$ cat src/rtl/aes_spi_pkg.sv
// Shared definitions for the AES SPI master: FSM encoding, legal key sizes
// and the frame-length helper.
package aes_spi_pkg;

  typedef enum logic [2:0] {
    ST_IDLE   = 3'd0,
    ST_LAUNCH = 3'd1,
    ST_TX     = 3'd2,
    ST_GAP    = 3'd3,
    ST_RX     = 3'd4,
    ST_DONE   = 3'd5
  } state_t;

  localparam int NK_128 = 4;
  localparam int NK_192 = 6;
  localparam int NK_256 = 8;

  // 9 bits covers the longest frame (384 bits) without wrapping.
  localparam int CNT_W = 9;

  function automatic int frame_bits(input int nk);
    return 128 + 32 * nk;
  endfunction

endpackage

$ cat src/rtl/spi_shift_reg.sv
// Frame shift register: parallel load, shift-left with serial input,
// MSB presented as the serial output.
module spi_shift_reg #(
  parameter int WIDTH = 256
) (
  input  logic             clock,
  input  logic             reset,
  input  logic             load,
  input  logic [WIDTH-1:0] load_data,
  input  logic             shift,
  input  logic             serial_in,
  output logic             serial_out,
  output logic [WIDTH-1:0] q
);

  always_ff @(posedge clock or negedge reset) begin
    if (!reset) begin
      q <= '0;
    end else if (load) begin
      q <= load_data;
    end else if (shift) begin
      q <= {q[WIDTH-2:0], serial_in};
    end
  end

  assign serial_out = q[WIDTH-1];

endmodule

$ cat src/rtl/aes_spi_master.sv
// SPI-style master for an external AES core: sends {data,key}, waits, then
// receives a frame of the same length and keeps its top 128 bits as the result.
module aes_spi_master
  import aes_spi_pkg::*;
#(
  parameter int Nk       = 4,
  parameter int WAIT_CYC = 4
) (
  input  logic              clock,
  input  logic              reset,
  input  logic              start,
  input  logic              mode,
  input  logic [127:0]      data_in,
  input  logic [32*Nk-1:0]  key_in,
  input  logic              miso,
  output logic              spi_enable,
  output logic              mosi,
  output logic              ss,
  output logic              busy,
  output logic              done,
  output logic [127:0]      data_out
);

  localparam int FRAME    = frame_bits(Nk);
  localparam int KEY_BITS = 32 * Nk;
  localparam logic [CNT_W-1:0] FRAME_LOAD = CNT_W'(FRAME - 1);
  localparam logic [CNT_W-1:0] GAP_LOAD   = CNT_W'((WAIT_CYC > 0) ? WAIT_CYC - 1 : 0);

  state_t             state_reg, state_next;
  logic [CNT_W-1:0]   cnt_reg, cnt_next;
  logic               mode_reg;
  logic               sr_load, sr_shift, sr_out;
  logic [FRAME-1:0]   sr_q;
  logic               unused_low;

  spi_shift_reg #(.WIDTH(FRAME)) u_shift (
    .clock      (clock),
    .reset      (reset),
    .load       (sr_load),
    .load_data  ({data_in, key_in}),
    .shift      (sr_shift),
    .serial_in  ((state_reg == ST_RX) ? miso : 1'b0),
    .serial_out (sr_out),
    .q          (sr_q)
  );

  always_ff @(posedge clock or negedge reset) begin
    if (!reset) begin
      state_reg <= ST_IDLE;
      cnt_reg   <= '0;
    end else begin
      state_reg <= state_next;
      cnt_reg   <= cnt_next;
    end
  end

  always_comb begin
    state_next = state_reg;
    cnt_next   = cnt_reg;
    sr_load    = 1'b0;
    sr_shift   = 1'b0;
    case (state_reg)
      ST_IDLE: begin
        if (start) begin
          state_next = ST_LAUNCH;
          sr_load    = 1'b1;
        end
      end
      ST_LAUNCH: begin
        state_next = ST_TX;
        cnt_next   = FRAME_LOAD;
      end
      ST_TX: begin
        sr_shift = 1'b1;
        if (cnt_reg == '0) begin
          if (WAIT_CYC == 0) begin
            state_next = ST_RX;
            cnt_next   = FRAME_LOAD;
          end else begin
            state_next = ST_GAP;
            cnt_next   = GAP_LOAD;
          end
        end else begin
          cnt_next = cnt_reg - 1'b1;
        end
      end
      ST_GAP: begin
        if (cnt_reg == '0) begin
          state_next = ST_RX;
          cnt_next   = FRAME_LOAD;
        end else begin
          cnt_next = cnt_reg - 1'b1;
        end
      end
      ST_RX: begin
        sr_shift = 1'b1;
        if (cnt_reg == '0) begin
          state_next = ST_DONE;
        end else begin
          cnt_next = cnt_reg - 1'b1;
        end
      end
      ST_DONE:  state_next = ST_IDLE;
      default:  state_next = ST_IDLE;
    endcase
  end

  // The last miso bit lands on the same edge that loads data_out, so the
  // result is taken from the register as it will be after that final shift.
  always_ff @(posedge clock or negedge reset) begin
    if (!reset) begin
      mode_reg <= 1'b0;
      data_out <= '0;
    end else begin
      if (state_reg == ST_IDLE && start) begin
        mode_reg <= mode;
      end
      if (state_reg == ST_RX && cnt_reg == '0) begin
        data_out <= sr_q[FRAME-2:KEY_BITS-1];
      end
    end
  end

  assign unused_low = ^sr_q[KEY_BITS-2:0];

  assign busy       = (state_reg == ST_LAUNCH) || (state_reg == ST_TX) ||
                      (state_reg == ST_GAP)    || (state_reg == ST_RX);
  assign done       = (state_reg == ST_DONE);
  assign spi_enable = (state_reg == ST_LAUNCH);
  assign mosi       = (state_reg == ST_TX) && sr_out;
  assign ss         = busy && mode_reg;

endmodule

$ cat config.mk
export PLATFORM = ihp-sg13g2
export DESIGN_NAME = aes_spi_master
export DESIGN_NICKNAME = d
export VERILOG_FILES = /design/src/rtl/aes_spi_pkg.sv /design/src/rtl/spi_shift_reg.sv /design/src/rtl/aes_spi_master.sv
export SDC_FILE = /design/constraint.sdc
export NUM_CORES = 1
export LEC_CHECK = 0
export BUFFER_PORTS_ARGS = -buffer_cell sg13g2_buf_2
export CELL_PAD_IN_SITES_DETAIL_PLACEMENT = 1
export CELL_PAD_IN_SITES_GLOBAL_PLACEMENT = 1
export CORE_ASPECT_RATIO = 0.6
export CORE_UTILIZATION = 30
export DETAILED_ROUTE_END_ITERATION = 16
export HOLD_SLACK_MARGIN = 0.03
export PLACE_DENSITY = 0.61
export SYNTH_ARGS = -nofsm -noshare
export SYNTH_HDL_FRONTEND = slang
export SYNTH_HIERARCHICAL = 1
export SYNTH_SLANG_ARGS = --single-unit
$ cat constraint.sdc
create_clock -name clock -period 3.3 [get_ports clock]
set_input_delay 0.165 -clock clock [delete_from_list [all_inputs] [get_ports clock]]
set_output_delay 0.165 -clock clock [all_outputs]
set_load 0.01 [all_outputs]
# Word-level counts from Yosys, hierarchy flattened
# Cells that the tools add are included.
[op_classes] n_reduce_logical=14 eq_ne=10 n_addsub=1 mux=15
[op_table] op="$mux 256" n=2
[op_table] op="$pmux 9 s4" n=1
[op_table] op="$mux 9" n=3
[op_table] op="$pmux 3 s5" n=1
[op_table] op="$mux 3" n=4
[op_table] op="$logic_not 9->1" n=1
[op_table] op="$sub 9x1->9 const B" n=1
[op_table] op="$ne 2x2->1 const B" n=4
[op_table] op="$eq 3x2->1 const B" n=2
[op_table] op="$eq 3x3->1 const B" n=2
[op_table] op="$logic_and 1x1->1" n=4
[op_table] op="$mux 1" n=4
[op_table] op="$reduce_and 4->1" n=1
[op_table] op="$reduce_bool 4->1" n=1
[op_table] op="$eq 3x1->1 const B" n=1
[op_table] op="$logic_not 3->1" n=1
[op_table] op="$logic_or 1x1->1" n=3
[op_table] op="$ne 2x1->1 const B" n=1
[op_table] op="$reduce_and 2->1" n=1
[op_table] op="$reduce_bool 2->1" n=1
[op_table] op="$reduce_or 2->1" n=1
[totals] inputBits=261 word_cells=45 output_inout_bits=133 ff_bits=397

# Longest topological paths before layout
# Gate-level depths: netlist of the first run.
[logic_depth] depth_word=5 mapped_depth=8 mapped_depth_nobuf=5

# Hierarchy
# The synthesis of the first run kept the hierarchy.
[modules_own_cells] module="spi_shift_reg" cells_each=827 n_inst=1 area_per_inst_um2=23511.0 seq_area_each_um2=12541.1
[modules_own_cells] module="aes_spi_master" cells_each=378 n_inst=1 area_per_inst_um2=10675.9 seq_area_each_um2=6907.4

# Least setup slack after synthesis of the first run
# Ideal clock, no wire load.
[synth_timing] path_type="register to register" from="reg state_reg[2]" to="reg u_shift.q[100]" stages_incl_launch_ff=9 path_slack_ns=2.069 arrival_ns=1.109 setup_time_ns=0.122 required_ns=3.178 period_less_slack_ns=1.231 path_buffers=4 path_cell_list="dfrbpq_1 > buf_1 > nor2_1 > nand3_1 > inv_1 > buf_8 > buf_4 > buf_4 > mux2_1"
[synth_via] word_cells_on_any_way=8 cone_classes="2 x eq/ne; 3 x mux; 3 x reduce/logical"
[synth_rtl] element="start: declaration" line="aes_spi_master.sv:29" rtl="state_t state_reg, state_next;"
[synth_rtl] element="start signal: assignment" line="aes_spi_master.sv:52" rtl="state_reg <= state_next;"
[synth_rtl] element="$logic_not 3->1 *" line="aes_spi_master.sv:62" rtl="case (state_reg)"
[synth_rtl] element="$mux 1 *" line="aes_spi_master.sv:62"
[synth_rtl] element="net sr_load" line="aes_spi_master.sv:32" rtl="logic sr_load, sr_shift, sr_out;"
[synth_rtl] element="$mux 256 or $reduce_bool 2->1 (tied branches)"
[synth_rtl] element="end signal: assignment" line="spi_shift_reg.sv:20" rtl="q <= load_data;"
[synth_rtl] element="end signal: assignment" line="spi_shift_reg.sv:22" rtl="q <= {q[WIDTH-2:0], serial_in};"
[synth_rtl] element="end: declaration" line="spi_shift_reg.sv:13" rtl="output logic [WIDTH-1:0] q"
# The timed path passes the listed nets; every way through them passes the cells marked *.
# A chain may end at the register's enable or synchronous reset.

# Worst setup path after layout of the first run
[layout_timing] from="reg state_reg[1]" to="reg u_shift.q[56]"
[layout_via] elab_chain_len=4 word_cells_on_any_way=8 cone_classes="2 x eq/ne; 3 x mux; 3 x reduce/logical"
[layout_rtl] element="$eq 3x3->1 or $eq 3x2->1 (tied branches)" line="aes_spi_master.sv:62"
[layout_rtl] element="$reduce_or 2->1 (no line) *"
[layout_rtl] element="$mux 1 *" line="aes_spi_master.sv:62"
[layout_rtl] element="net sr_shift" line="aes_spi_master.sv:32"
[layout_rtl] element="$reduce_bool 2->1 (no line) *"
# Marked as above.

==> flow_metrics.env, run 1 <==
export IMPL_outcome="finished clean"
export IMPL_grt_pass1_vias=14230
export IMPL_relSlewSlack_pct=76.51
export IMPL_endpoint_kind="flop"
export IMPL_rows=68
export IMPL_clock_latency_ns=0.29
export IMPL_syn_area_mm2=0.03418
export IMPL_grt_max_degree=9
export IMPL_fin_total_pwr_uw=11250
export IMPL_io_buffers=393
export IMPL_post_place_cells=1706
export IMPL_cpPeakStageDelay_ns=0.49
export IMPL_fin_nets=2268
export IMPL_hold_viol=0
export IMPL_max_freq_mhz=480.4
export IMPL_setup_viol=0
export IMPL_cts_tree="done"
export IMPL_clock_sinks=397
export IMPL_gp_congestion=0.5214
export IMPL_drt_vias_per_instance=5.978
export IMPL_worst_slack_ns=1.218
export IMPL_core_area_mm2=0.1119
export IMPL_drc=0
export IMPL_fin_crit_sh_pct=63.08
export IMPL_final_common_cell="mux2_1"
export IMPL_cp_common_cell="buf_1"
export IMPL_grt_ovfl_total=0
export IMPL_clock_path_buffers=3
export IMPL_post_place_ws_ns=1.142
export IMPL_drt_total_wl_mm=77.19
export IMPL_r2r_end="u_shift/q[56]"
export IMPL_cap_violations=0
export IMPL_largest_reg_flops=256
export IMPL_grt_setup_unrepaired="false"
export IMPL_hold_path_depth=2
export IMPL_layout_common_cells="mux2_1 (641), buf_2 (408), dfrbpq_1 (397)"
export IMPL_drive_gt1_share_pct=24.01
export IMPL_fin_tns_setup_ns=0
export IMPL_clock_skew_ns=0.006586
export IMPL_track_usage_pct=7.048
export IMPL_syn_num_nets=1465
export IMPL_path_clk_slew_ns=0.03
export IMPL_cts_buffers=59
export IMPL_fin_crit_ns=2.082
export IMPL_antenna_found_initial=0
export IMPL_cp_num_buf_inv=4
export IMPL_hold_buffers=240
export IMPL_cpMaxStageDelayCell="a21oi_1"
export IMPL_hpwl_mm=58.93
export IMPL_antennaDiodeCount=0
export IMPL_synth_avg_cell_area_um2=28.39
export IMPL_hp_start="key_in[92]"
export IMPL_taps=0
export IMPL_leakagePower_uw=4.483
export IMPL_crit_family="buffers and inverters"
export IMPL_rrSetupSlack_ns=1.22
export IMPL_start_util_pct=30.54
export IMPL_stdcell_count=2012
export IMPL_p_per_area_mw_per_mm2=256.8
export IMPL_clock_root_buffer="buf_16"
export IMPL_die_area_mm2=0.1396
export IMPL_gr_usage_metal4_pct=0.02386
export IMPL_fin_util_pct=39.14
export IMPL_r2r_start="state_reg[1]"
export IMPL_dr_total_vias=12030
export IMPL_hold_path_end="u_shift/q[92]"
export IMPL_cts_resized=0
export IMPL_hold_class="in2reg"
export IMPL_pin_count=394
export IMPL_critical_path_class="reg2reg"
export IMPL_htree_num_levels=3
export IMPL_die_width_um=470.8
export IMPL_use_metal2_pct=16.77
export IMPL_synthToLayoutAreaGrowth_pct=28.14
export IMPL_critPathMaxFanout=8
export IMPL_worstRegToRegCells=8
export IMPL_busiest_layer="Metal2"
export IMPL_cts_setup_buffers=0
export IMPL_yosys_warnings=4
export IMPL_slew_viol_final=0
export IMPL_firstDrtPassIters=4
export IMPL_drt_antenna_violating_nets=0
export IMPL_die_h_um=296.5
export IMPL_drtIter0Drc=454
export IMPL_grt_pass1_wl_mm=113.5
export IMPL_cp_required_ns=3.47
export IMPL_syn_inst=1204
export IMPL_grt_use_metal3_pct=11.82
export IMPL_wl_per_cell_um=38.36
export IMPL_tightest_slew_ns=0.5889
export IMPL_start_kind="flop"
export IMPL_cp_cell_sequence="buf_1 -> nand2b_1 -> a21oi_1 -> buf_8 -> buf_1 -> buf_1 -> mux2_1 -> mux2_1"
export IMPL_critPathArrivalTime_ns=2.25
export IMPL_drv_fanout=0
export IMPL_fillCellCount=7039
export IMPL_peakVddDrop_uv=4435
[final cells by class]
cell class | instances | area [µm²] | area share [%]
clock buffer | 66 | 2972 | 6.786
multi-input combinational | 727 | 12440 | 28.40
inverter | 5 | 27.22 | 0.06214
timing repair buffer | 817 | 8911 | 20.34
sequential | 397 | 19450 | 44.41
[worst register-to-register path: cells and delay by family (launching register included)]
kind            cells  stage delay (ns)
buf+inv             4             0.79
compound gates      1             0.49
mux                 2             0.34
flops               1             0.18
simple gates        1             0.17
[report_power, final]
part | internal [µW] | switching [µW]
combinational | 242 | 144
clock | 2880 | 1470
sequential | 6500 | 0
total | 9630 | 1620
[per-layer routing]
| metal | vias to the layer above | part of all wire [%] | routed length [µm] |
|---|---|---|---|
| Metal5 | - | 0 | 0 |
| Metal1 | 6308 | - | - |
| Metal2 | 5685 | 54 | 41930 |
| Metal4 | 0 | 0.24 | 188 |
| Metal3 | 35 | 45 | 35070 |
[how the worst max path moves through the flow]
stage,slack (ns),startpoint,cells past startpoint,end
2_1_floorplan,2.07,state_reg[2],8,u_shift/q[100]
3_3_place_gp,1.25,state_reg[1],8,u_shift/q[56]
3_5_place_dp,1.14,state_reg[1],8,u_shift/q[56]
4_1_cts,1.13,state_reg[1],8,u_shift/q[56]
5_1_grt,0.93,state_reg[1],8,u_shift/q[56]
6_report,1.22,state_reg[1],8,u_shift/q[56]
[per-stage QoR]
stage | hold WS, ns | area, µm²
finish | 0.08256 | 43800
detailed placement | 0.3039 | 36910
CTS | 0.03067 | 43800
global route | 0.03471 | 43800
global placement | 0.3009 | 36910
floorplan | 0.2620 | 34180
Power figures use the tool's default switching activity.
==> run 2: changes to the inputs <==
- PLACE_DENSITY: 0.61 -> 0.64
- clock period: 3.3 -> 1.8 ns (I/O delays scaled with it)
==> run 2 against run 1 <==
Against the previous run:
- via count increased by 2.0%
- critical path type unchanged
- wire length grew 1.3%
- cell count is 2.0% higher
- die area stayed put
- sequential cell count unchanged
- largest cell class unchanged
- combinational power grew 91%
- critical endpoint is now data_out[67]
- register-to-register slack got worse by 0.97 ns
==> flow_metrics.env, run 2 (same netlist as run 1, synthesis figures left out) <==
export IMPL_drt_vias_per_instance=5.977
export IMPL_multi_input_area_mm2=0.01244
export IMPL_fin_tns_setup_ns=0
export IMPL_endpoint_kind="flop"
export IMPL_hold_viol=0
export IMPL_firstDrtPassIters=4
export IMPL_grt_pass1_wl_mm=115.8
export IMPL_die_width_um=470.8
export IMPL_drv_fanout=0
export IMPL_post_place_ws_ns=0.2421
export IMPL_cp_required_ns=1.97
export IMPL_r2r_end="data_out[67]"
export IMPL_gp_congestion=0.5094
export IMPL_place_area_mm2=0.03744
export IMPL_drt_antenna_violating_nets=0
export IMPL_hold_class="in2async"
export IMPL_largest_reg_flops=256
export IMPL_outcome="finished clean"
export IMPL_tightest_slew_ns=0.3503
export IMPL_taps=0
export IMPL_cts_resized=0
export IMPL_drc=0
export IMPL_fillCellCount=6995
export IMPL_critical_path_class="reg2reg"
export IMPL_start_util_pct=30.54
export IMPL_path_clk_slew_ns=0.02
export IMPL_critPathMaxFanout=8
export IMPL_dr_total_vias=12260
export IMPL_final_seq_area_mm2=0.01945
export IMPL_worst_slack_ns=0.2478
export IMPL_drt_total_wl_mm=78.16
export IMPL_critPathArrivalTime_ns=1.72
export IMPL_core_area_mm2=0.1119
export IMPL_io_buffers=393
export IMPL_antenna_found_initial=0
export IMPL_final_common_cell="mux2_1"
export IMPL_fin_crit_ns=1.552
export IMPL_grt_ovfl_total=0
export IMPL_antennaDiodeCount=0
export IMPL_layout_common_cells="mux2_1 (641), buf_2 (438), dfrbpq_1 (397)"
export IMPL_cts_tree="done"
export IMPL_fin_crit_sh_pct=86.23
export IMPL_cap_violations=0
export IMPL_setup_viol=0
export IMPL_slew_viol_final=0
export IMPL_pin_count=394
export IMPL_fin_nets=2308
export IMPL_cts_setup_buffers=0
export IMPL_worstRegToRegCells=6
export IMPL_drive_gt1_share_pct=26.07
export IMPL_start_kind="flop"
export IMPL_clock_root_buffer="buf_16"
export IMPL_startpoint="cnt_reg[5]"
export IMPL_die_h_um=296.5
export IMPL_grt_setup_unrepaired="false"
export IMPL_cts_buffers=59
export IMPL_rrSetupSlack_ns=0.25
export IMPL_peakVddDrop_uv=6003
export IMPL_relSlewSlack_pct=86.03
export IMPL_die_area_mm2=0.1396
export IMPL_hold_buffers=257
export IMPL_clock_skew_ns=0.008633
export IMPL_grt_pass1_vias=14430
export IMPL_rows=68
export IMPL_clock_sinks=397
export IMPL_synthToLayoutAreaGrowth_pct=30.51
export IMPL_max_freq_mhz=644.2
export IMPL_stdcell_area_mm2=0.04461
export IMPL_grt_max_degree=9
export IMPL_clock_path_buffers=3
export IMPL_track_usage_pct=7.151
export IMPL_drtIter0Drc=461
export IMPL_hpwl_mm=59.37
export IMPL_p_per_area_mw_per_mm2=462.9
export IMPL_clock_latency_ns=0.29
export IMPL_wl_per_cell_um=38.09
export IMPL_r2r_start="cnt_reg[5]"
export IMPL_htree_num_levels=3
export IMPL_leakagePower_uw=4.449
==> run 2: cell types whose count changed in the layout (fill, tap and decap cells not counted) <==
cell,previous run,this run
buf_2,408,438
buf_4,2,12
buf_8,4,14
dlygate4sd3_1,240,257
buf_16,65,67
buf_1,164,135
==> run 2: routing by layer <==
metal / vias up / GRT usage, % / wire length (µm)
Metal2: 5832 / 16.96 / 41890
Metal4: 0 / 0 / 513
Metal1: 6385 / - / -
Metal5: - / 0 / 0
Metal3: 47 / 12.05 / 35750
==> run 2: cell type report <==
class	count	area share, %
timing repair buffer	857	21.79
sequential	397	43.60
clock buffer	66	6.662
inverter	5	0.06101
multi-input combinational	727	27.89
==> run 2: metrics by stage <==
step                      hold slack [ns]  power, µW  utilization (%)  instances
after floorplan                    0.1870      12030                -       1204
after global placement             0.2797      12410            33.45       1728
after detailed placement           0.2802      12410            33.46       1729
after CTS                         0.05493      20750            39.86       2052
after global routing              0.06743      21150            39.86       2052
final                              0.1051      20650            39.86       2052
==> run 2: critical path, cell delays in order, from the launching register on <==
cell and delay, ns:
dfrbpq_1 0.22, nor4_2 0.27, and3_2 0.23, nand2_2 0.18
buf_4 0.17, buf_1 0.19, mux2_1 0.17
==> run 2: worst max-delay path by stage <==
stage / depth (start not counted) / slack [ns] / to
2_1_floorplan: 8 / 0.57 / u_shift/q[100]
3_3_place_gp: 6 / 0.33 / data_out[62]
3_5_place_dp: 8 / 0.24 / u_shift/q[209]
4_1_cts: 8 / 0.22 / u_shift/q[209]
5_1_grt: 6 / 0.09 / data_out[67]
6_report: 6 / 0.25 / data_out[67]
==> run 2: power by group <==
group	switching, µW	internal, µW
Sequential	0	11900
Clock	2700	5280
Combinational	268	470
==> run 3: changes to the inputs <==
==> constraint.sdc (replaced) <==
create_clock -name clock -period 1.8 [get_ports clock]
set_input_delay 0.45 -clock clock [delete_from_list [all_inputs] [get_ports clock]]
set_output_delay 0.45 -clock clock [all_outputs]
set_load 0.01 [all_outputs]
==> run 3 against run 2 <==
Against the previous run:
- final area down 8.6%
- clock-buffer cell count stayed put
- sequential power barely moved
- maximum frequency is 3.6% lower
- die area unchanged
==> flow_metrics.env, run 3 (same netlist as run 1, synthesis figures left out) <==
export IMPL_outcome="finished clean"
export IMPL_clock_skew_ns=0.008128
export IMPL_cap_violations=0
export IMPL_cp_common_cell="mux2_1"
export IMPL_cpPeakStageDelay_ns=0.26
export IMPL_drt_vias_per_instance=6.245
export IMPL_cp_num_buf_inv=3
export IMPL_drv_fanout=0
export IMPL_hold_buffers=0
export IMPL_clock_path_buffers=3
export IMPL_final_common_cell="mux2_1"
export IMPL_largest_reg_flops=256
export IMPL_p_per_area_mw_per_mm2=497.5
export IMPL_grt_pass1_vias=13350
export IMPL_antenna_found_initial=0
export IMPL_taps=0
export IMPL_worst_slack_ns=0.1898
export IMPL_post_place_cells=1745
export IMPL_path_clk_slew_ns=0.03
export IMPL_critPathArrivalTime_ns=1.78
export IMPL_hp_start="cnt_reg[3]"
export IMPL_crit_family="buffers and inverters"
export IMPL_drtIter0Drc=375
export IMPL_cts_tree="done"
export IMPL_cpMaxStageDelayCell="dfrbpq_1"
export IMPL_setup_viol=0
export IMPL_post_place_ws_ns=-0.2300
export IMPL_drive_gt1_share_pct=31.13
export IMPL_relSlewSlack_pct=85.48
export IMPL_slew_viol_final=0
export IMPL_rows=68
export IMPL_htree_num_levels=3
export IMPL_grt_ovfl_total=0
export IMPL_fin_crit_ns=1.610
export IMPL_synthToLayoutAreaGrowth_pct=19.28
export IMPL_wl_metal4_um=261
export IMPL_grt_setup_unrepaired="false"
export IMPL_core_area_mm2=0.1119
export IMPL_hpwl_mm=59.24
export IMPL_dr_total_vias=11320
export IMPL_die_width_um=470.8
export IMPL_start_kind="flop"
export IMPL_fin_crit_sh_pct=89.46
export IMPL_hold_viol=0
export IMPL_drt_antenna_violating_nets=0
export IMPL_critical_path_class="reg2reg"
export IMPL_critPathMaxFanout=8
export IMPL_die_area_mm2=0.1396
export IMPL_track_usage_pct=6.771
export IMPL_cp_cell_sequence="nand2b_1 -> a21oi_1 -> buf_16 -> buf_2 -> buf_1 -> mux2_1 -> mux2_1"
export IMPL_route_metal3_wl_mm=35.63
export IMPL_pin_count=394
export IMPL_io_buffers=393
export IMPL_die_h_um=296.5
export IMPL_leakagePower_uw=4.639
export IMPL_drc=0
export IMPL_drt_total_wl_mm=73.84
export IMPL_cts_buffers=59
export IMPL_clock_sinks=397
export IMPL_max_freq_mhz=621.0
export IMPL_startpoint="state_reg[2]"
export IMPL_r2r_start="state_reg[2]"
export IMPL_clock_latency_ns=0.29
export IMPL_tightest_slew_ns=0.3640
export IMPL_wl_per_cell_um=40.73
export IMPL_layout_common_cells="mux2_1 (641), buf_2 (454), dfrbpq_1 (397)"
export IMPL_endpoint_kind="flop"
export IMPL_grt_max_degree=9
export IMPL_grt_pass1_wl_mm=108.4
export IMPL_fin_nets=2068
export IMPL_hold_class="reg2reg"
export IMPL_firstDrtPassIters=4
export IMPL_start_util_pct=30.54
export IMPL_peakVddDrop_uv=7450
export IMPL_wl_metal2_mm=37.95
export IMPL_stdcell_count=1813
export IMPL_clock_root_buffer="buf_16"
export IMPL_gp_congestion=0.5095
export IMPL_cp_required_ns=1.97
run 3: worst reg2reg max path: cells and delay by family (launching register included):
kind                   cells  stage delay, ns
AOI/OAI and AO/OA          1            0.22
buffers and inverters      3            0.48
DFF                        1            0.26
muxes                      2            0.32
and+or+nand+nor            1            0.20
run 3: cell type report:
type,instances,area (µm²)
Antenna cell,1,5.443
Timing Repair Buffer,617,5870
Multi-Input combinational cell,727,12450
Fill cell,7158,71140
Sequential cell,397,19450
Clock buffer,66,2972
Inverter,5,27.22
run 3: timing repair:
action,in CTS,in global routing
setup buffers,0,1
pin swaps,0,1
gates resized for setup,3,2
setup endpoints to repair,9,4
run 3: final timing paths:
check	to	slack, ns	depth (start not counted)
hold reg to reg	cnt_reg[3]	0.31	2
max in group asynchronous	u_shift/q[5]	0.63	5
setup / recovery	u_shift/q[113]	0.19	7
hold / removal	cnt_reg[3]	0.31	2
setup reg to reg	u_shift/q[113]	0.19	7
min in group asynchronous	u_shift/q[81]	0.68	2
run 3: routing by layer:
| layer | track usage (%) | share of wire (%) | up-vias |
|---|---|---|---|
| Metal5 | 0 | 0 | - |
| Metal4 | 0 | 0.35 | 0 |
| Metal3 | 12.03 | 48 | 21 |
| Metal2 | 15.29 | 51 | 5393 |
| Metal1 | - | - | 5909 |
run 3: where the power goes:
| part | switching, µW | total [µW] | internal, µW |
|---|---|---|---|
| sequential | 0 | 11900 | 11900 |
| clock | 2670 | 7960 | 5280 |
| combinational | 213 | 401 | 188 |
| total | 2890 | 20300 | 17400 |
run 3: through the flow:
step | utilization, % | setup TNS [ns] | total power [µW] | hold WS (ns) | area [µm²]
after detailed placement | 33.75 | -1.296 | 12430 | 0.3100 | 37770
after global placement | 33.72 | 0 | 12430 | 0.3009 | 37740
after global routing | 36.43 | 0 | 20760 | 0.2737 | 40760
final | 36.43 | 0 | 20280 | 0.3124 | 40770
after floorplan | - | 0 | 12030 | 0.2891 | 34180
after CTS | 36.42 | 0 | 20390 | 0.2615 | 40750
